This design was run with modified .lib files in place of the original ASAP7 PDK's. Gate delays, capacitances and power were changed (see the excerpt below), so these are not the results of the original ASAP7. The PDK's .lef, .gds and wire RC files are unchanged.

==> src/rtl/llc_set_read.sv <==
// llc_set_read: reads one LLC set into per-way output buffers and keeps those
// buffers coherent with writes from llc_update while the read is in flight or held.
// Ports:
//   clk, rst                 clock, asynchronous active-high reset
//   rd_req_valid/set/ready   set-read request handshake
//   rd_en, rd_set            memory read strobe and address (combinational on accept)
//   mem_*                    per-way memory read data, valid the cycle after rd_en
//   upd_*                    single-way write snoop from llc_update
//   bufs_valid/ready         output handshake; *_buf, evict_way_buf, bufs_set hold the set
module llc_set_read #(
    localparam int LLC_WAYS    = 4,
    localparam int LLC_SET_W   = 8,
    localparam int LLC_WAY_W   = 2,
    localparam int LLC_TAG_W   = 12,
    localparam int LLC_STATE_W = 2,
    localparam int HPROT_W     = 1,
    localparam int SHARERS_W   = 4,
    localparam int OWNER_W     = 2,
    localparam int LINE_W      = 32
) (
    input  logic                   clk,
    input  logic                   rst,
    input  logic                   rd_req_valid,
    input  logic [LLC_SET_W-1:0]   rd_req_set,
    output logic                   rd_req_ready,
    output logic                   rd_en,
    output logic [LLC_SET_W-1:0]   rd_set,
    input  logic [LLC_TAG_W-1:0]   mem_tags       [LLC_WAYS],
    input  logic [LLC_STATE_W-1:0] mem_states     [LLC_WAYS],
    input  logic [HPROT_W-1:0]     mem_hprots     [LLC_WAYS],
    input  logic                   mem_dirty_bits [LLC_WAYS],
    input  logic [SHARERS_W-1:0]   mem_sharers    [LLC_WAYS],
    input  logic [OWNER_W-1:0]     mem_owners     [LLC_WAYS],
    input  logic [LINE_W-1:0]      mem_lines      [LLC_WAYS],
    input  logic [LLC_WAY_W-1:0]   mem_evict_way,
    input  logic                   upd_wr_en,
    input  logic                   upd_wr_en_evict_way,
    input  logic [LLC_SET_W-1:0]   upd_set,
    input  logic [LLC_WAY_W-1:0]   upd_way,
    input  logic [LLC_TAG_W-1:0]   upd_data_tag,
    input  logic [LLC_STATE_W-1:0] upd_data_state,
    input  logic [HPROT_W-1:0]     upd_data_hprot,
    input  logic                   upd_data_dirty_bit,
    input  logic [SHARERS_W-1:0]   upd_data_sharers,
    input  logic [OWNER_W-1:0]     upd_data_owner,
    input  logic [LINE_W-1:0]      upd_data_line,
    input  logic [LLC_WAY_W-1:0]   upd_data_evict_way,
    output logic                   bufs_valid,
    input  logic                   bufs_ready,
    output logic [LLC_TAG_W-1:0]   tags_buf       [LLC_WAYS],
    output logic [LLC_STATE_W-1:0] states_buf     [LLC_WAYS],
    output logic [HPROT_W-1:0]     hprots_buf     [LLC_WAYS],
    output logic                   dirty_bits_buf [LLC_WAYS],
    output logic [SHARERS_W-1:0]   sharers_buf    [LLC_WAYS],
    output logic [OWNER_W-1:0]     owners_buf     [LLC_WAYS],
    output logic [LINE_W-1:0]      lines_buf      [LLC_WAYS],
    output logic [LLC_WAY_W-1:0]   evict_way_buf,
    output logic [LLC_SET_W-1:0]   bufs_set
);
    typedef enum logic [1:0] {IDLE, WAIT, HOLD} state_t;
    state_t                 r_state, w_state_nxt;
    logic                   w_accept, w_live, w_upd_ev_hit;
    logic [LLC_WAYS-1:0]    w_upd_way, w_pend_way;
    logic                   r_pend_valid, r_pend_ev;
    logic [LLC_WAY_W-1:0]   r_pend_way, r_pend_evict_way;
    logic [LLC_TAG_W-1:0]   r_pend_tag;
    logic [LLC_STATE_W-1:0] r_pend_state;
    logic [HPROT_W-1:0]     r_pend_hprot;
    logic                   r_pend_dirty;
    logic [SHARERS_W-1:0]   r_pend_sharers;
    logic [OWNER_W-1:0]     r_pend_owner;
    logic [LINE_W-1:0]      r_pend_line;
    // Ready is masked while rst is high so nothing is accepted during reset.
    always_comb begin
        rd_req_ready = !rst && (r_state == IDLE || (r_state == HOLD && bufs_ready));
        w_accept     = rd_req_valid && rd_req_ready;
        rd_en        = w_accept;
        rd_set       = rd_req_set;
        bufs_valid   = r_state == HOLD;
        w_live       = r_state != IDLE;
        w_state_nxt  = w_accept ? WAIT :
                       r_state == WAIT ? HOLD :
                       (r_state == HOLD && bufs_ready) ? IDLE : r_state;
    end
    always_ff @(posedge clk or posedge rst) begin
        if (rst) r_state <= IDLE;
        else     r_state <= w_state_nxt;
    end
    // Writes that hit the set being read (WAIT) or held (HOLD); bufs_set already
    // holds that set from the accept cycle onward.
    always_comb begin
        w_upd_way    = '0;
        w_pend_way   = '0;
        w_upd_ev_hit = upd_wr_en_evict_way && upd_set == bufs_set;
        for (int w = 0; w < LLC_WAYS; w++) begin
            w_upd_way[w]  = upd_wr_en && upd_set == bufs_set && upd_way == LLC_WAY_W'(w);
            w_pend_way[w] = r_pend_valid && r_pend_way == LLC_WAY_W'(w);
        end
    end
    // A write in the accept cycle is missed by the read-first memory, so it is
    // parked here for exactly one cycle and replayed over mem_* in WAIT.
    always_ff @(posedge clk or posedge rst) begin
        if (rst) begin
            r_pend_valid     <= 1'b0;
            r_pend_ev        <= 1'b0;
            r_pend_way       <= '0;
            r_pend_evict_way <= '0;
            r_pend_tag       <= '0;
            r_pend_state     <= '0;
            r_pend_hprot     <= '0;
            r_pend_dirty     <= 1'b0;
            r_pend_sharers   <= '0;
            r_pend_owner     <= '0;
            r_pend_line      <= '0;
        end else begin
            r_pend_valid     <= w_accept && upd_wr_en && upd_set == rd_req_set;
            r_pend_ev        <= w_accept && upd_wr_en_evict_way && upd_set == rd_req_set;
            r_pend_way       <= upd_way;
            r_pend_evict_way <= upd_data_evict_way;
            r_pend_tag       <= upd_data_tag;
            r_pend_state     <= upd_data_state;
            r_pend_hprot     <= upd_data_hprot;
            r_pend_dirty     <= upd_data_dirty_bit;
            r_pend_sharers   <= upd_data_sharers;
            r_pend_owner     <= upd_data_owner;
            r_pend_line      <= upd_data_line;
        end
    end
    // Priority per way: live write > pending write > memory data.
    always_ff @(posedge clk or posedge rst) begin
        if (rst) begin
            bufs_set      <= '0;
            evict_way_buf <= '0;
            for (int w = 0; w < LLC_WAYS; w++) begin
                tags_buf[w]       <= '0;
                states_buf[w]     <= '0;
                hprots_buf[w]     <= '0;
                dirty_bits_buf[w] <= 1'b0;
                sharers_buf[w]    <= '0;
                owners_buf[w]     <= '0;
                lines_buf[w]      <= '0;
            end
        end else begin
            if (w_accept) bufs_set <= rd_req_set;
            for (int w = 0; w < LLC_WAYS; w++) begin
                if (w_live && w_upd_way[w]) begin
                    tags_buf[w]       <= upd_data_tag;
                    states_buf[w]     <= upd_data_state;
                    hprots_buf[w]     <= upd_data_hprot;
                    dirty_bits_buf[w] <= upd_data_dirty_bit;
                    sharers_buf[w]    <= upd_data_sharers;
                    owners_buf[w]     <= upd_data_owner;
                    lines_buf[w]      <= upd_data_line;
                end else if (r_state == WAIT && w_pend_way[w]) begin
                    tags_buf[w]       <= r_pend_tag;
                    states_buf[w]     <= r_pend_state;
                    hprots_buf[w]     <= r_pend_hprot;
                    dirty_bits_buf[w] <= r_pend_dirty;
                    sharers_buf[w]    <= r_pend_sharers;
                    owners_buf[w]     <= r_pend_owner;
                    lines_buf[w]      <= r_pend_line;
                end else if (r_state == WAIT) begin
                    tags_buf[w]       <= mem_tags[w];
                    states_buf[w]     <= mem_states[w];
                    hprots_buf[w]     <= mem_hprots[w];
                    dirty_bits_buf[w] <= mem_dirty_bits[w];
                    sharers_buf[w]    <= mem_sharers[w];
                    owners_buf[w]     <= mem_owners[w];
                    lines_buf[w]      <= mem_lines[w];
                end
            end
            if (w_live && w_upd_ev_hit) evict_way_buf <= upd_data_evict_way;
            else if (r_state == WAIT)   evict_way_buf <= r_pend_ev ? r_pend_evict_way : mem_evict_way;
        end
    end
endmodule
==> config.mk <==
export PLATFORM = asap7
export DESIGN_NAME = llc_set_read
export DESIGN_NICKNAME = d
export VERILOG_FILES = /design/src/rtl/llc_set_read.sv
export SDC_FILE = /design/constraint.sdc
export NUM_CORES = 1
export LEC_CHECK = 0
export ABC_AREA = 1
export BC_NLDM_LIB_FILES = /design/modified/asap7sc7p5t_AO_RVT_FF_nldm_211120.lib /design/modified/asap7sc7p5t_INVBUF_RVT_FF_nldm_220122.lib /design/modified/asap7sc7p5t_OA_RVT_FF_nldm_211120.lib /design/modified/asap7sc7p5t_SIMPLE_RVT_FF_nldm_211120.lib /design/modified/asap7sc7p5t_SEQ_RVT_FF_nldm_220123.lib
export BUFFER_PORTS_ARGS = -buffer_cell BUFx4_ASAP7_75t_R
export CAP_MARGIN = 30
export CORE_UTILIZATION = 40
export CORNER = BC
export CTS_CLUSTER_SIZE = 40
export DETAILED_ROUTE_END_ITERATION = 8
export PLACE_DENSITY = 0.64
export SKIP_LAST_GASP = 1
export SLEW_MARGIN = 20
export SYNTH_ARGS = -nofsm -noshare
export SYNTH_HDL_FRONTEND = slang
export SYNTH_SLANG_ARGS = --single-unit
export TNS_END_PERCENT = 30
==> constraint.sdc <==
# times in ps, capacitances in fF
create_clock -name clk -period 700 [get_ports clk]
set_clock_uncertainty 15 [all_clocks]
set_input_delay 140 -clock clk [delete_from_list [all_inputs] [get_ports clk]]
set_output_delay 140 -clock clk [all_outputs]
set_load 1 [all_outputs]
==> asap7_excerpts/config.mk <==
# Excerpt of asap7/config.mk
# The design's config.mk overrides what is set with ?=.
export DONT_USE_CELLS          = *x1p*_ASAP7* *xp*_ASAP7*
export DONT_USE_CELLS          += SDF* ICG*
export IO_PLACER_H             ?= M4
export IO_PLACER_V             ?= M5
export PLACE_DENSITY ?= 0.60
export MIN_ROUTING_LAYER       ?= M2
export MIN_CLK_ROUTING_LAYER   ?= M4
export MAX_ROUTING_LAYER       ?= M7
==> asap7_excerpts/tech.lef <==
# Excerpt of asap7/lef/asap7_tech_1x_201209.lef
LAYER M1
  TYPE ROUTING ;
  DIRECTION VERTICAL ;
  PITCH 0.036 ;
  WIDTH 0.018 ;
END M1
LAYER M2
  TYPE ROUTING ;
  DIRECTION HORIZONTAL ;
  WIDTH 0.018 ;
  PITCH 0.045 0.036 ;
END M2
LAYER M3
  TYPE ROUTING ;
  DIRECTION VERTICAL ;
  PITCH 0.036 ;
  WIDTH 0.018 ;
END M3
LAYER M4
  TYPE ROUTING ;
  DIRECTION HORIZONTAL ;
  PITCH 0.048 ;
  WIDTH 0.024 ;
END M4
LAYER M5
  TYPE ROUTING ;
  DIRECTION VERTICAL ;
  PITCH 0.048 ;
  WIDTH 0.024 ;
END M5
LAYER M6
  TYPE ROUTING ;
  DIRECTION HORIZONTAL ;
  PITCH 0.064 ;
  WIDTH 0.032 ;
END M6
LAYER M7
  TYPE ROUTING ;
  DIRECTION VERTICAL ;
  PITCH 0.064 ;
  WIDTH 0.032 ;
  TYPE ROUTING ;
  DIRECTION VERTICAL ;
END M7
# Excerpt of asap7/lef/asap7sc7p5t_28_R_1x_220121a.lef
SITE asap7sc7p5t
  CLASS CORE ;
  SIZE 0.054 BY 0.270 ;
END asap7sc7p5t
==> asap7_excerpts/setRC.tcl <==
# Excerpt of asap7/setRC.tcl
# Resistance in kohm and capacitance in fF, per um of wire. Final timing uses extracted values instead.
set_layer_rc -layer M2 -resistance 4.62311E-02 -capacitance 1.84542E-01
set_layer_rc -layer M3 -resistance 3.63251E-02 -capacitance 1.53955E-01
set_layer_rc -layer M4 -resistance 2.03083E-02 -capacitance 1.89434E-01
set_layer_rc -layer M5 -resistance 1.93005E-02 -capacitance 1.71593E-01
set_layer_rc -layer M6 -resistance 1.18619E-02 -capacitance 1.76146E-01
set_layer_rc -layer M7 -resistance 1.25311E-02 -capacitance 1.47030E-01
set_wire_rc -signal -resistance 3.23151E-02 -capacitance 1.73323E-01
set_wire_rc -clock -resistance 5.13971E-02 -capacitance 1.44549E-01
==> asap7_excerpts/modified/cells.lib <==
/* modified .lib: these are not the original PDK's values */
/* An excerpt, not the whole library; the values are the modified ones that the flow read. Cells:
   for some kinds of gate, the type with the most instances after synthesis (run 1). Some cells of
   the worst setup path after layout (run 1) are included. Some of that path's arcs have their delay
   table, with only the index points near the path's slews and loads. The other tables are samples,
   cut to their first index points. Units and nominal conditions, the same in each file, are given
   once. Other cells, attributes and tables are omitted. */
/* /design/modified/asap7sc7p5t_AO_RVT_FF_nldm_211120.lib (modified) */
library (asap7sc7p5t_AO_RVT_FF_nldm_211120) {
  delay_model : table_lookup;
  capacitive_load_unit (1,ff);
  leakage_power_unit : "1pW";
  time_unit : "1ps";
  voltage_unit : "1V";
  nom_voltage : 0.77;
  lu_table_template (delay_template_7x7_x1) {
    variable_1 : input_net_transition;
    variable_2 : total_output_net_capacitance;
  }
  power_lut_template (power_template_7x7_x1) {
    variable_1 : input_transition_time;
    variable_2 : total_output_net_capacitance;
  }
  cell (AOI21x1_ASAP7_75t_R) {
    area : 0.11664;
    leakage_power () {
      value : 57.3627;
    }
    pin (Y) {
      direction : output;
      function : "(!A1 * !B) + (!A2 * !B)";
      timing () {
        related_pin : "A1";
        timing_sense : negative_unate;
        timing_type : combinational;
        cell_rise (delay_template_7x7_x1) {
          index_1 ("5, 10");
          index_2 ("0.36, 0.72, 1.44");
          values ( \
            "4.29706, 5.04315, 6.4647", \
            "4.97401, 5.80343, 7.24961" \
          );
        }
      }
      internal_power () {
        related_pin : "B";
        when : "(!A1 * !A2)";
        rise_power (power_template_7x7_x1) {
          index_1 ("5, 10");
          index_2 ("0.36, 0.72, 1.44");
          values ( \
            "0.201376, 0.204341, 0.207422", \
            "0.197987, 0.199632, 0.202534" \
          );
        }
      }
    }
    pin (A1) {
      direction : input;
      capacitance : 1.04142;
    }
    pin (A2) {
      direction : input;
      capacitance : 0.915407;
    }
    pin (B) {
      direction : input;
      capacitance : 1.04296;
    }
  }
}
/* /design/modified/asap7sc7p5t_INVBUF_RVT_FF_nldm_220122.lib (modified) */
library (asap7sc7p5t_INVBUF_RVT_FF_nldm_211120) {
  lu_table_template (delay_template_7x7_x1) {
    variable_1 : input_net_transition;
    variable_2 : total_output_net_capacitance;
  }
  cell (BUFx2_ASAP7_75t_R) {
    area : 0.0729;
    leakage_power () {
      value : 33.0519;
    }
    pin (Y) {
      direction : output;
      function : "A";
    }
    pin (A) {
      direction : input;
      capacitance : 0.484715;
    }
  }
  cell (BUFx4_ASAP7_75t_R) {
    area : 0.10206;
    pin (Y) {
      direction : output;
      function : "A";
      timing () {
        related_pin : "A";
        timing_sense : positive_unate;
        timing_type : combinational;
        cell_fall (delay_template_7x7_x1) {
          index_1 ("5, 10, 20, 40, 80");
          index_2 ("2.88, 5.76");
          values ( \
            "16.1052, 18.2855", \
            "17.385, 19.6053", \
            "20.3334, 22.5407", \
            "25.6145, 27.8677", \
            "33.1467, 35.5688" \
          );
        }
      }
    }
    pin (A) {
      direction : input;
      capacitance : 0.488851;
    }
  }
  cell (INVx1_ASAP7_75t_R) {
    area : 0.04374;
    leakage_power () {
      value : 13.0465;
    }
    pin (Y) {
      direction : output;
      function : "!A";
      timing () {
        related_pin : "A";
        timing_sense : negative_unate;
        timing_type : combinational;
        cell_rise (delay_template_7x7_x1) {
          index_1 ("5, 10, 20");
          index_2 ("0.72, 1.44, 2.88");
          values ( \
            "4.89066, 6.75026, 10.3917", \
            "6.28242, 8.33379, 11.9588", \
            "8.25202, 10.9769, 15.2706" \
          );
        }
      }
    }
    pin (A) {
      direction : input;
      capacitance : 0.711065;
    }
  }
}
/* /design/modified/asap7sc7p5t_OA_RVT_FF_nldm_211120.lib (modified) */
library (asap7sc7p5t_OA_RVT_FF_nldm_211120) {
  lu_table_template (delay_template_7x7_x1) {
    variable_1 : input_net_transition;
    variable_2 : total_output_net_capacitance;
  }
  cell (OAI21x1_ASAP7_75t_R) {
    area : 0.11664;
    leakage_power () {
      value : 34.7983;
    }
    pin (Y) {
      direction : output;
      function : "(!A1 * !A2) + (!B)";
      timing () {
        related_pin : "A2";
        timing_sense : negative_unate;
        timing_type : combinational;
        cell_rise (delay_template_7x7_x1) {
          index_1 ("5, 10");
          index_2 ("2.88, 5.76");
          values ( \
            "8.0484, 12.5208", \
            "8.79108, 13.2699" \
          );
        }
      }
    }
    pin (A1) {
      direction : input;
      capacitance : 1.20203;
    }
    pin (A2) {
      direction : input;
      capacitance : 1.04655;
    }
    pin (B) {
      direction : input;
      capacitance : 1.33752;
    }
  }
}
/* /design/modified/asap7sc7p5t_SIMPLE_RVT_FF_nldm_211120.lib (modified) */
library (asap7sc7p5t_SIMPLE_RVT_FF_nldm_250407) {
  lu_table_template (delay_template_7x7) {
    variable_1 : input_net_transition;
    variable_2 : total_output_net_capacitance;
  }
  power_lut_template (power_template_7x7) {
    variable_1 : input_transition_time;
    variable_2 : total_output_net_capacitance;
  }
  cell (AND2x2_ASAP7_75t_R) {
    area : 0.08748;
    cell_leakage_power : 55.7476;
    leakage_power () {
      value : 55.7476;
    }
    pin (Y) {
      direction : output;
      function : "(A * B)";
      timing () {
        related_pin : "A";
        timing_sense : positive_unate;
        timing_type : combinational;
        cell_fall (delay_template_7x7) {
          index_1 ("5, 10");
          index_2 ("5.76, 11.52, 23.04");
          values ( \
            "18.1659, 24.2382, 35.9877", \
            "19.6497, 25.7289, 37.4807" \
          );
        }
      }
    }
    pin (A) {
      direction : input;
      capacitance : 0.542906;
    }
    pin (B) {
      direction : input;
      capacitance : 0.553931;
    }
  }
  cell (NAND2x1_ASAP7_75t_R) {
    area : 0.08748;
    cell_leakage_power : 45.2741;
    leakage_power () {
      value : 45.2741;
    }
    pin (Y) {
      direction : output;
      function : "(!A) + (!B)";
      timing () {
        related_pin : "A";
        timing_sense : negative_unate;
        timing_type : combinational;
        cell_rise (delay_template_7x7) {
          index_1 ("5, 10, 20");
          index_2 ("0.72, 1.44");
          values ( \
            "5.58356, 7.02518", \
            "6.76367, 8.2139", \
            "8.8519, 10.5774" \
          );
        }
      }
      internal_power () {
        related_pin : "B";
        rise_power (power_template_7x7) {
          index_1 ("5, 10, 20");
          index_2 ("0.72, 1.44, 2.88");
          values ( \
            "0.235683, 0.257677, 0.277802", \
            "0.214957, 0.234039, 0.256235", \
            "0.207629, 0.219045, 0.23436" \
          );
        }
      }
    }
    pin (A) {
      direction : input;
      capacitance : 1.07898;
    }
    pin (B) {
      direction : input;
      capacitance : 1.08055;
    }
  }
  cell (NOR2x1_ASAP7_75t_R) {
    area : 0.08748;
    cell_leakage_power : 16.5142;
    leakage_power () {
      value : 16.5142;
    }
    pin (Y) {
      direction : output;
      function : "(!A * !B)";
      timing () {
        related_pin : "B";
        timing_sense : negative_unate;
        timing_type : combinational;
        cell_fall (delay_template_7x7) {
          index_1 ("10, 20, 40");
          index_2 ("0.72, 1.44");
          values ( \
            "4.11437, 5.26195", \
            "5.10997, 6.62737", \
            "6.4474, 8.4198" \
          );
        }
      }
    }
    pin (A) {
      direction : input;
      capacitance : 1.1766;
    }
    pin (B) {
      direction : input;
      capacitance : 1.19253;
    }
  }
  cell (OR2x2_ASAP7_75t_R) {
    area : 0.08748;
    cell_leakage_power : 70.4873;
    leakage_power () {
      value : 70.4873;
    }
    pin (Y) {
      direction : output;
      function : "(A) + (B)";
      timing () {
        related_pin : "A";
        timing_sense : positive_unate;
        timing_type : combinational;
        cell_rise (delay_template_7x7) {
          index_1 ("5, 10, 20");
          index_2 ("1.44, 2.88");
          values ( \
            "10.4271, 12.1465", \
            "11.5664, 13.2813", \
            "13.7137, 15.4286" \
          );
        }
      }
    }
    pin (A) {
      direction : input;
      capacitance : 0.643013;
    }
    pin (B) {
      direction : input;
      capacitance : 0.640687;
    }
  }
  cell (TIEHIx1_ASAP7_75t_R) {
    area : 0.04374;
    cell_leakage_power : 0.415126;
    leakage_power () {
      value : 0.415126;
    }
    pin (H) {
      direction : output;
      function : "1";
    }
  }
  cell (XNOR2x2_ASAP7_75t_R) {
    area : 0.16038;
    cell_leakage_power : 89.5317;
    leakage_power () {
      value : 89.5317;
    }
    pin (Y) {
      direction : output;
      function : "(A * B) + (!A * !B)";
      timing () {
        related_pin : "A";
        timing_sense : non_unate;
        timing_type : combinational;
        cell_rise (delay_template_7x7) {
          index_1 ("5, 10");
          index_2 ("1.44, 2.88, 5.76");
          values ( \
            "13.4779, 14.9518, 17.5978", \
            "14.229, 15.7063, 18.3496" \
          );
        }
      }
    }
    pin (A) {
      direction : input;
      capacitance : 0.919904;
    }
    pin (B) {
      direction : input;
      capacitance : 0.862189;
    }
  }
}
/* /design/modified/asap7sc7p5t_SEQ_RVT_FF_nldm_220123.lib (modified) */
library (asap7sc7p5t_SEQ_RVT_FF_nldm_220123) {
  lu_table_template (delay_template_7x7) {
    variable_1 : input_net_transition;
    variable_2 : total_output_net_capacitance;
  }
  power_lut_template (passive_power_template_7x1) {
    variable_1 : input_transition_time;
  }
  cell (DFFASRHQNx1_ASAP7_75t_R) {
    area : 0.37908;
    leakage_power () {
      value : 74.3617;
    }
    pin (QN) {
      direction : output;
      function : "IQN";
      timing () {
        related_pin : "CLK";
        timing_sense : non_unate;
        timing_type : rising_edge;
        cell_rise (delay_template_7x7) {
          index_1 ("5, 10, 20");
          index_2 ("0.72, 1.44");
          values ( \
            "22.5358, 24.6902", \
            "23.46, 25.6206", \
            "25.1117, 27.2726" \
          );
        }
      }
    }
    pin (CLK) {
      direction : input;
      capacitance : 0.427679;
      internal_power () {
        when : "(!D * !RESETN * !SETN * !QN)";
        rise_power (passive_power_template_7x1) {
          index_1 ("5, 10, 20");
          values ( \
            "0.24084, 0.237355, 0.23398" \
          );
        }
      }
    }
    pin (D) {
      direction : input;
      capacitance : 0.529915;
    }
    pin (RESETN) {
      direction : input;
      capacitance : 0.682473;
    }
    pin (SETN) {
      direction : input;
      capacitance : 0.989791;
    }
    ff (IQN,IQNN) {
      clear : "!SETN";
      clocked_on : "CLK";
      next_state : "!D";
      preset : "!RESETN";
    }
  }
}
Results with the modified .lib:
### The excerpt's cells in the synthesized netlist (run 1)

Instances and area
* INVx1: count 561, area 24.538 µm²
* NAND2x1: count 554, area 48.464 µm²
* DFFASRHQNx1: count 288, area 109.175 µm²
* NOR2x1: count 241, area 21.083 µm²
* AOI21x1: count 221, area 25.777 µm²
* OAI21x1: count 220, area 25.661 µm²
* BUFx2: count 97, area 7.071 µm²
* XNOR2x2: count 16, area 2.566 µm²
* BUFx4: count 5, area 0.510 µm²
* AND2x2: count 3, area 0.262 µm²
* OR2x2: count 2, area 0.175 µm²
* TIEHIx1: count 1, area 0.044 µm²
* types not in the excerpt (15): count 590, area 85.672 µm²
* total: count 2799, area 350.999 µm²

### Worst setup path after layout (run 1), arc by arc

Extracted parasitics: loads include the wires, and delays are computed at the effective capacitance, not at the whole load.

* path type: input port to output port
* input arrival: 140.0 ps

Arcs
* BUFx4: timing arc A->Y, transitions fall->fall, wire delay to the input 0.1 ps, slew at the input 0.3 ps, load 1.14 fF, cell delay 13.6 ps, output arrival 153.7 ps
* OAI21x1: timing arc A2->Y, transitions fall->rise, wire delay to the input 0.1 ps, slew at the input 6.1 ps, load 3.86 fF, cell delay 9.2 ps, output arrival 163.0 ps
* NOR2x1: timing arc B->Y, transitions rise->fall, wire delay to the input 1.6 ps, slew at the input 20.6 ps, load 1.21 fF, cell delay 6.2 ps, output arrival 170.7 ps
* AND2x2: timing arc A->Y, transitions fall->fall, wire delay to the input 0.1 ps, slew at the input 6.8 ps, load 19.75 fF, cell delay 26.7 ps, output arrival 197.6 ps
* BUFx4: timing arc A->Y, transitions fall->fall, wire delay to the input 8.8 ps, slew at the input 58.0 ps, load 1.18 fF, cell delay 27.6 ps, output arrival 234.0 ps

* arrival time: 234.1 ps
* data required time: 545.0 ps
* slack: 310.9 ps

Results with the modified .lib:
==> reports/metrics.cfg, run 1 <==
[run_status]
status=finished clean

[sta]
slew_headroom_pct=20.5
maxSlewViolCount=0
fmax_mhz=2570
min_period_over_period_pct=55.6
hold_viol=0
worst_hold_slack_ps=8.82
setup_ws_ps=311
setup_viol_count_final=0
post-route-min-period_ps=389
timing.setup.tns_ps=0
tightest_slew_ps=254
rsz0062_at_grt=no

[layout]
syn2layout_area_growth_pct=21.1
diodes=0
multi_input_area_um2=197
fillCellCount=4756
nets=3786
drive_gt1_share_pct=19.6
seq_area_um2=109

[clock_network]
clk_latency_ps=60
clkTransAtPathRegs_ps=11
numCtsBuffers=20
cts_setup_buffers=0
cts_tree=done
post_cts_resized=0
cts_hold_buf=0
clock_path_buffers=3
cts_max_level=1
clock-sinks=288
root_buffer=BUFx8

[logic_synthesis]
synth_seq_cells=288
synth_cells=2799
synth-main-ff-cell=DFFASRHQNx1
avgSynthCellArea_um2=0.125
syn-cell-area_um2=351
async_flop_share_pct=100
ys_warn_count=1
yosysUniqueCellTypes=27
synth.yosys.seq_area_share_pct=31.1

[routing]
dr.pass1.iters=4
first_iter_violations=453
m3_length_mm=5.10
num_vias=27026
wl_per_cell_um=2.88
totalWireLength_mm=10.9
drcViolationCount=0
dr_wl_m4_mm=1.32
via_per_inst=7.16
ant_nets=0
wl_m2_mm=4.14

[placed_design]
pre_cts_ws_ps=273
place_hpwl_mm=7.98
routabilityCongestion=0.582
io_buffers=534

[worst_setup_path]
cp-start-kind=input port
required_ps=545
worst-setup-path-type=in -> out
crit_fanout=19
critPathArrivalTime_ps=234
reg2reg_to=lines_buf[98]
worst_r2r_path_depth=9
regToRegStartpoint=r_state[0]
cp-end-kind=primary output
r2r_setup_slack_ps=354

[floorplan]
initial_core_util_pct=40.3
die_width_um=31.6
ios=535
die_h_um=31.6
rows=109
core_um2=871
die-area_um2=1000

[job]
maxCapViolations=0

[global_route]
grt_max_degree=99
overflow=0
grt_pass1_vias=23947
grt_pass1_wl_mm=15.5
grt_use_total_pct=12.7

[worst_hold_path]
hold_path.class=reg -> reg
min_from=evict_way_buf[1]
whs_endpoint=evict_way_buf[1]
min_path_cells=1

[pwr]
p_leak_nw=98.4
power.total_w=0.00284
power_density_nw_per_um2=6680
peakVddDrop_v=0.00235

==> critical path: stages <==
cell and delay (ps):
BUFx4 14, OAI21x1 9, NOR2x1 6, AND2x2 27, BUFx4 28
==> area by class of cell <==
| cell class | instances | area share [%] |
|---|---|---|
| clock buffer | 26 | 1.65 |
| tap | 273 | 1.87 |
| inverter | 568 | 5.89 |
| sequential | 288 | 25.7 |
| multi-input combinational | 1725 | 46.3 |
| timing repair buffer | 597 | 15.4 |
| clock inverter | 10 | 0.216 |
| tie | 288 | 2.96 |
==> layer usage <==
metal  track usage [%]  vias up  share of wire (%)
M7                   0        -                  0
M6              0.0807        0              0.064
M5                2.03        8                2.8
M4                4.30      302                 12
M3                25.0     1935                 47
M2                30.8    15062                 38
M1                   -     9719                  -
==> placed cells by master (no fill, tap or decap) <==
| master | count |
|---|---|
| INVx1 | 558 |
| NAND2x1 | 553 |
| BUFx4 | 534 |
| DFFASRHQNx1 | 288 |
| TIEHIx1 | 288 |
| NOR2x1 | 240 |
| AOI21x1 | 221 |
| OAI21x1 | 220 |
| NOR3x1 | 219 |
| NAND3x1 | 109 |
| OAI22x1 | 109 |
| BUFx16f | 33 |
| BUFx3 | 25 |
| XNOR2x2 | 16 |
| BUFx6f | 16 |
| INVx2 | 11 |
| AO21x1 | 9 |
| XOR2x2 | 8 |
| INVx3 | 7 |
| NOR2x2 | 4 |
| NAND2x2 | 4 |
| BUFx12f | 4 |
| AND2x2 | 3 |
| BUFx8 | 3 |
| AND4x1 | 2 |
| OR2x2 | 2 |
| AND3x4 | 2 |
| OA211x2 | 2 |
| BUFx2 | 2 |
| BUFx4f | 2 |
| BUFx10 | 2 |
| BUFx12 | 2 |
| INVx4 | 1 |
| NOR3x2 | 1 |
| NAND3x2 | 1 |
| CKINVDCx5p33 | 1 |
==> power breakdown <==
| part | internal [W] | leakage, nW | switching (W) |
|---|---|---|---|
| Clock | 0.000221 | 2.82 | 0.000227 |
| Combinational | 0.000662 | 82.7 | 0.000974 |
| Sequential | 0.000661 | 12.9 | 0.0000936 |
| Total | 0.00154 | 98.4 | 0.00129 |
==> cell families (layout without fill, tap and decap cells) <==
group                  count (synthesis)  count (layout)  synth area share, %
flip-flops                           288             288                 31.1
XOR/XNOR                              24              24                 1.10
other                                  1             288               0.0125
AO/OA/AOI/OAI                        561             561                 19.5
buffers and inverters                785            1201                 12.9
AND/OR/NAND/NOR                     1140            1140                 35.4
==> sequential cells by signal, indices dropped and copies added, names as in the netlist, 4 cells and up <==
name	cells
lines_buf	128
sharers_buf	16
r_pend_line	32
tags_buf	48
owners_buf	8
r_pend_tag	12
bufs_set	8
hprots_buf	4
r_pend_sharers	4
states_buf	8
dirty_bits_buf	4
==> cells in the mapped netlist (5+ instances only) <==
| cell | number | area share (%) |
|---|---|---|
| INVx1 | 561 | 7.0 |
| NAND2x1 | 554 | 14 |
| DFFASRHQNx1 | 288 | 31 |
| NOR2x1 | 241 | 6.0 |
| AOI21x1 | 221 | 7.3 |
| NOR3x1 | 220 | 10 |
| OAI21x1 | 220 | 7.3 |
| NAND3x1 | 110 | 5.0 |
| OAI22x1 | 109 | 4.5 |
| BUFx2 | 97 | 2.0 |
| BUFx3 | 63 | 1.6 |
| BUFx6f | 36 | 1.5 |
| BUFx4f | 16 | 0.53 |
| XNOR2x2 | 16 | 0.73 |
| AO21x1 | 9 | 0.22 |
| XOR2x2 | 8 | 0.37 |
| BUFx4 | 5 | 0.15 |
| INVx2 | 5 | 0.083 |
==> stage by stage <==
stage,util (%),instances,area (um^2)
after floorplan,-,3086,364
after CTS,48.6,3768,423
after global routing,48.8,3775,425
after global placement,47.2,3716,411
final,48.8,3775,425
after detailed placement,47.6,3732,415
==> worst max-delay path by stage <==
stage | slack (ps) | cells past startpoint | end | from
floorplan | 85 | 1 | bufs_set[0] | rst
global route | 306 | 5 | rd_en | bufs_ready
finish | 311 | 5 | rd_en | bufs_ready
detailed placement | 273 | 8 | lines_buf[98] | upd_way[0]
global placement | 272 | 8 | dirty_bits_buf[2] | upd_way[1]
CTS | 311 | 5 | rd_en | bufs_ready
No activity file was read; power rests on OpenSTA's default activity.
==> inputs of run 2 (changes only) <==
--- a/config.mk
+++ b/config.mk
@@ -13,7 +13,7 @@
 export CORNER = BC
 export CTS_CLUSTER_SIZE = 40
 export DETAILED_ROUTE_END_ITERATION = 8
-export PLACE_DENSITY = 0.64
+export PLACE_DENSITY = 0.67
 export SKIP_LAST_GASP = 1
 export SLEW_MARGIN = 20
 export SYNTH_ARGS = -nofsm -noshare
==> constraint.sdc (replaced) <==
# times in ps, capacitances in fF
create_clock -name clk -period 340 [get_ports clk]
set_clock_uncertainty 15 [all_clocks]
set_input_delay 68 -clock clk [delete_from_list [all_inputs] [get_ports clk]]
set_output_delay 68 -clock clk [all_outputs]
set_load 1 [all_outputs]
Results with the modified .lib:
==> reports/metrics.cfg, run 2 (synthesis gave the netlist of run 1 again) <==
[worst_setup_path]
r2r_setup_slack_ps=61  ; -293 ps
worst_r2r_path_depth=9  ; unchanged
worst-setup-path-type=reg -> reg
crit_fanout=34  ; +15
cp-end-kind=flip-flop
reg2reg_to=tags_buf[33]
regToRegStartpoint=r_state[0]
cp-start-kind=flip-flop
required_ps=371  ; -174 ps
critPathArrivalTime_ps=309  ; +75 ps

[sta]
timing.setup.tns_ps=0  ; unchanged
post-route-min-period_ps=279
rsz0062_at_grt=no
slew_headroom_pct=48.8  ; +28 points
min_period_over_period_pct=82.0
tightest_slew_ps=164  ; -90.6 ps
setup_viol_count_final=0  ; unchanged
fmax_mhz=3580
maxSlewViolCount=0  ; unchanged
hold_viol=0  ; unchanged
setup_ws_ps=61.0  ; -250 ps

[floorplan]
core_um2=871  ; unchanged
rows=109  ; unchanged
ios=535  ; unchanged
die_h_um=31.6  ; unchanged
die-area_um2=1000  ; unchanged
initial_core_util_pct=40.3  ; unchanged
die_width_um=31.6  ; unchanged

[routing]
totalWireLength_mm=10.9  ; about the same
wl_m2_mm=4.03  ; -2.6%
first_iter_violations=357  ; -21%
drcViolationCount=0  ; unchanged
wl_per_cell_um=2.82  ; -1.9%
num_vias=27170  ; +0.53%
ant_nets=0  ; unchanged
dr_wl_m4_mm=1.33  ; +1.1%
m3_length_mm=5.11  ; +0.26%
via_per_inst=7.06  ; -1.3%
dr.pass1.iters=4  ; unchanged

[placed_design]
place_hpwl_mm=8.03  ; +0.66%
routabilityCongestion=0.586  ; +0.81%
pre_cts_ws_ps=69.9  ; -203 ps
io_buffers=534  ; unchanged

[clock_network]
clock-sinks=288  ; unchanged
cts_max_level=1  ; unchanged
cts_tree=done
clkTransAtPathRegs_ps=11  ; about the same
root_buffer=BUFx8
numCtsBuffers=20  ; unchanged
clock_path_buffers=3  ; unchanged
clk_latency_ps=57  ; -2 ps

[layout]
largest_reg_flops=128  ; unchanged
syn2layout_area_growth_pct=21.9
layout_commonest_cell=INVx1
regMostFlops=lines_buf
final_cell_mix=INVx1 (558), NAND2x1 (553), BUFx4 (534)
fillCellCount=4618  ; -2.9%
diodes=0  ; unchanged
drive_gt1_share_pct=21.2  ; +1.6 points
nets=3861  ; +2.0%
top_regs=lines_buf (128), tags_buf (48), r_pend_line (32)

[run_status]
status=finished clean

[pwr]
p_leak_nw=98.1  ; -0.36%
peakVddDrop_v=0.00412  ; +75%
power_density_nw_per_um2=13600  ; +100%

[global_route]
overflow=0  ; unchanged
grt_pass1_vias=24317  ; +1.5%
grt_use_total_pct=12.7  ; +0.019 points
grt_pass1_wl_mm=15.6  ; +0.40%
grt_max_degree=84  ; -15%

[worst_hold_path]
hold_path.class=in -> reg
min_from=upd_data_line[21]
min_path_cells=1  ; unchanged
whs_endpoint=r_pend_line[21]

[job]
maxCapViolations=0  ; unchanged

==> run 2: cell count changes in the layout (fill, tap and decap cells not counted), moves of 2 or more <==
cell,before,now
BUFx2,2,56
BUFx12f,4,1
BUFx12,2,0
BUFx10,2,0
BUFx6f,16,32
INVx3,7,2
BUFx16f,33,22
BUFx3,25,53
INVx2,11,9
==> run 2: metrics by stage <==
stage	hold WS (ps)	power, W	instance area (um^2)	utilization (%)	instances
2_1_floorplan	7.08	0.00380	364	-	3086
3_3_place_gp	7.98	0.00490	416	47.7	3761
5_1_grt	0.369	0.00608	428	49.1	3847
6_report	4.49	0.00584	428	49.1	3847
4_1_cts	0.0160	0.00587	427	49.0	3839
3_5_place_dp	8.25	0.00491	416	47.8	3762
==> run 2: repair_timing <==
item,4_1_cts,5_1_grt
hold buffers,44,6
setup buffers,0,0
endpoints found under the hold margin,44,6
resized for setup,0,0
endpoints found under the setup margin,0,0
==> run 2: final cells by class <==
class	instances	area (um^2)	share of cell area, %
timing repair buffer	672	68.4	16.0
multi-input combinational	1725	197	46.0
tap	273	7.96	1.86
clock buffer	31	7.61	1.78
tie	288	12.6	2.94
sequential	288	109	25.5
clock inverter	2	0.117	0.0273
inverter	568	25.1	5.86
==> run 2: metal layers <==
metal | vias to the layer above | track usage, % | part of all wire (%)
M7 | - | 0 | 0
M6 | 4 | 0.0186 | 0.0092
M5 | 6 | 2.62 | 3.6
M4 | 327 | 4.20 | 12
M3 | 1875 | 25.2 | 47
M2 | 15092 | 30.3 | 37
M1 | 9866 | - | -
==> run 2: worst max path at each step <==
stage | slack (ps) | cells past startpoint | to | from
floorplan | 29 | 1 | bufs_set[0] | rst
global placement | 68 | 9 | lines_buf[84] | upd_set[3]
detailed placement | 70 | 9 | tags_buf[25] | r_state[0]
CTS | 68 | 9 | tags_buf[26] | r_state[0]
global route | 49 | 9 | tags_buf[33] | r_state[0]
finish | 61 | 9 | tags_buf[33] | r_state[0]
==> run 2: critical path: stages, from the launching register on <==
cell	delay [ps]
DFFASRHQNx1	35
INVx3	13
NAND2x2	33
NOR2x2	29
BUFx3	34
NAND3x1	22
NAND2x1	7
AOI21x1	7
NOR2x1	7
NAND2x1	5
==> run 2: power by group <==
part           total (W)  switching (W)  internal [W]  leakage [nW]
Clock           0.000932       0.000455      0.000477          2.84
Sequential       0.00155       0.000193       0.00136          12.9
Combinational    0.00335        0.00200       0.00135          82.3
==> inputs of run 3 (changes only) <==
--- a/config.mk
+++ b/config.mk
@@ -13,7 +13,7 @@
 export CORNER = BC
 export CTS_CLUSTER_SIZE = 40
 export DETAILED_ROUTE_END_ITERATION = 8
-export PLACE_DENSITY = 0.67
+export PLACE_DENSITY = 0.64
 export SKIP_LAST_GASP = 1
 export SLEW_MARGIN = 20
 export SYNTH_ARGS = -nofsm -noshare
==> constraint.sdc (replaced) <==
# times in ps, capacitances in fF
create_clock -name clk -period 270 [get_ports clk]
set_clock_uncertainty 15 [all_clocks]
set_input_delay 54 -clock clk [delete_from_list [all_inputs] [get_ports clk]]
set_output_delay 54 -clock clk [all_outputs]
set_load 1 [all_outputs]
Results with the modified .lib:
==> reports/metrics.cfg, run 3 (synthesis gave the netlist of run 1 again) <==
[placed_design]
routabilityCongestion=0.588  ; +0.19%
place_inst=3787  ; +0.66%
io_buffers=534  ; unchanged
place_hpwl_mm=8.27  ; +3.0%
post_dp_cell_area_um2=418  ; +0.62%

[worst_setup_path]
critPathMaxStageDelay_ps=35  ; about the same
cp.depth=8  ; -1
cp-startpoint=r_state[0]
worst-setup-path-type=reg -> reg
reg2reg_to=lines_buf[33]
crit_buf_inv=2  ; unchanged
critPathTopFamily=compound AO/OA/AOI/OAI gates
critical_path.cell_chain=INVx3 > NAND2x2 > BUFx6f > OAI22x1 > OAI21x1 > AOI21x1 > NOR2x1 > NAND2x1
worst_r2r_path_depth=8  ; -1
critPathArrivalTime_ps=285  ; -24 ps
regToRegStartpoint=r_state[0]
crit_slowest_cell=DFFASRHQNx1
r2r_setup_slack_ps=15  ; -46 ps
cp-endpoint=lines_buf[33]
crit_fanout=59  ; +74%
required_ps=300  ; -71 ps
cp-end-kind=flip-flop
cp-start-kind=flip-flop

[layout]
multi_input_area_um2=197  ; about the same
fin_cells=3946  ; +2.6%
fillCellCount=4744  ; +2.7%
final_cell_mix=INVx1 (558), NAND2x1 (553), BUFx4 (534)
layout_commonest_cell=INVx1
diodes=0  ; unchanged
seq_area_um2=109  ; unchanged
top_regs=lines_buf (128), tags_buf (48), r_pend_line (32)
nets=3959  ; +2.5%
fin_area_um2=435  ; +1.6%
drive_gt1_share_pct=23.3  ; +2.1 points
syn2layout_area_growth_pct=23.9
regMostFlops=lines_buf
largest_reg_flops=128  ; unchanged

[run_status]
status=finished clean

[sta]
min_period_over_period_pct=94.6  ; +13 points
tightest_slew_ps=270  ; +106 ps
rsz0062_at_grt=no
maxSlewViolCount=0  ; unchanged
post-route-min-period_ps=255  ; -23.6 ps
fmax_mhz=3920  ; +9.2%
timing.setup.tns_ps=0  ; unchanged
hold_viol=0  ; unchanged
slew_headroom_pct=15.5  ; -33 points
setup_viol_count_final=0  ; unchanged

[clock_network]
clock_path_buffers=3  ; unchanged
cts_setup_buffers=0  ; unchanged
root_buffer=BUFx8
numCtsBuffers=19  ; -5.0%
cts_max_level=1  ; unchanged
clk_latency_ps=58  ; about the same
clock-sinks=288  ; unchanged
cts_tree=done
clkTransAtPathRegs_ps=10  ; about the same

[routing]
totalWireLength_mm=11.0  ; +1.2%
drcViolationCount=0  ; unchanged
wl_per_cell_um=2.79  ; -1.3%
num_vias=27592  ; +1.6%
first_iter_violations=543  ; +52%
dr_wl_m4_mm=1.31  ; -1.8%
dr.pass1.iters=4  ; unchanged
ant_nets=0  ; unchanged
m3_length_mm=5.17  ; +1.2%
via_per_inst=6.99  ; -0.99%
wl_m2_mm=4.15  ; +3.0%

[floorplan]
die-area_um2=1000  ; unchanged
initial_core_util_pct=40.3  ; unchanged
die_h_um=31.6  ; unchanged
rows=109  ; unchanged
die_width_um=31.6  ; unchanged
core_um2=871  ; unchanged
ios=535  ; unchanged

[global_route]
grt_pass1_wl_mm=15.9  ; +1.8%
grt_pass1_vias=25003  ; +2.8%
overflow=0  ; unchanged
grt_max_degree=76  ; -9.5%
grt_use_total_pct=13.0  ; +0.22 points

[pwr]
peakVddDrop_v=0.00612  ; +48%
p_leak_nw=100  ; +2.0%
power_density_nw_per_um2=16800  ; +23%

[worst_hold_path]
hold_path.class=in -> reg
min_from=upd_way[1]

[job]
maxCapViolations=0  ; unchanged

run 3: worst min path at each step:
stage                             to  slack (ps)  depth (start not counted)
floorplan           evict_way_buf[1]           7                          1
global placement    evict_way_buf[1]           8                          1
CTS                       r_state[1]         0.5                          3
global route           r_pend_way[1]           1                          2
detailed placement  evict_way_buf[1]           8                          1
finish                 r_pend_way[1]           4                          2
run 3: timing repair:
item	CTS	global route
hold endpoints to repair	72	0
hold buffers	126	0
resized for setup	0	0
run 3: through the flow:
step / hold WS (ps) / setup WS (ps) / utilization, % / power (W)
floorplan: 7.08 / 50.6 / - / 0.00478
detailed placement: 8.08 / 37.8 / 48.1 / 0.00620
global route: 1.04 / 30.7 / 49.9 / 0.00759
CTS: 0.532 / 47.7 / 49.9 / 0.00732
finish: 3.57 / 14.6 / 49.9 / 0.00728
global placement: 7.99 / 39.5 / 48.1 / 0.00619
run 3: power by group:
part | internal (W) | total, W | switching [W]
sequential | 0.00171 | 0.00196 | 0.000243
clock | 0.000512 | 0.00107 | 0.000560
combinational | 0.00172 | 0.00425 | 0.00253
run 3: layout make-up:
| class | count | area share, % |
|---|---|---|
| flip-flops and latches | 288 | 25.1 |
| inverters | 568 | 5.76 |
| tie cells | 288 | 2.90 |
| clock buffers | 26 | 1.47 |
| well taps | 273 | 1.83 |
| multi-input cells | 1725 | 45.3 |
| repair buffers | 771 | 17.5 |
| clock inverters | 7 | 0.161 |
run 3: metal layers:
layer / GRT usage, % / vias to the layer above
M6: 0 / 0
M5: 2.48 / 2
M2: 30.8 / 15333
M7: 0 / -
M1: - / 10063
M4: 4.26 / 332
M3: 25.7 / 1862
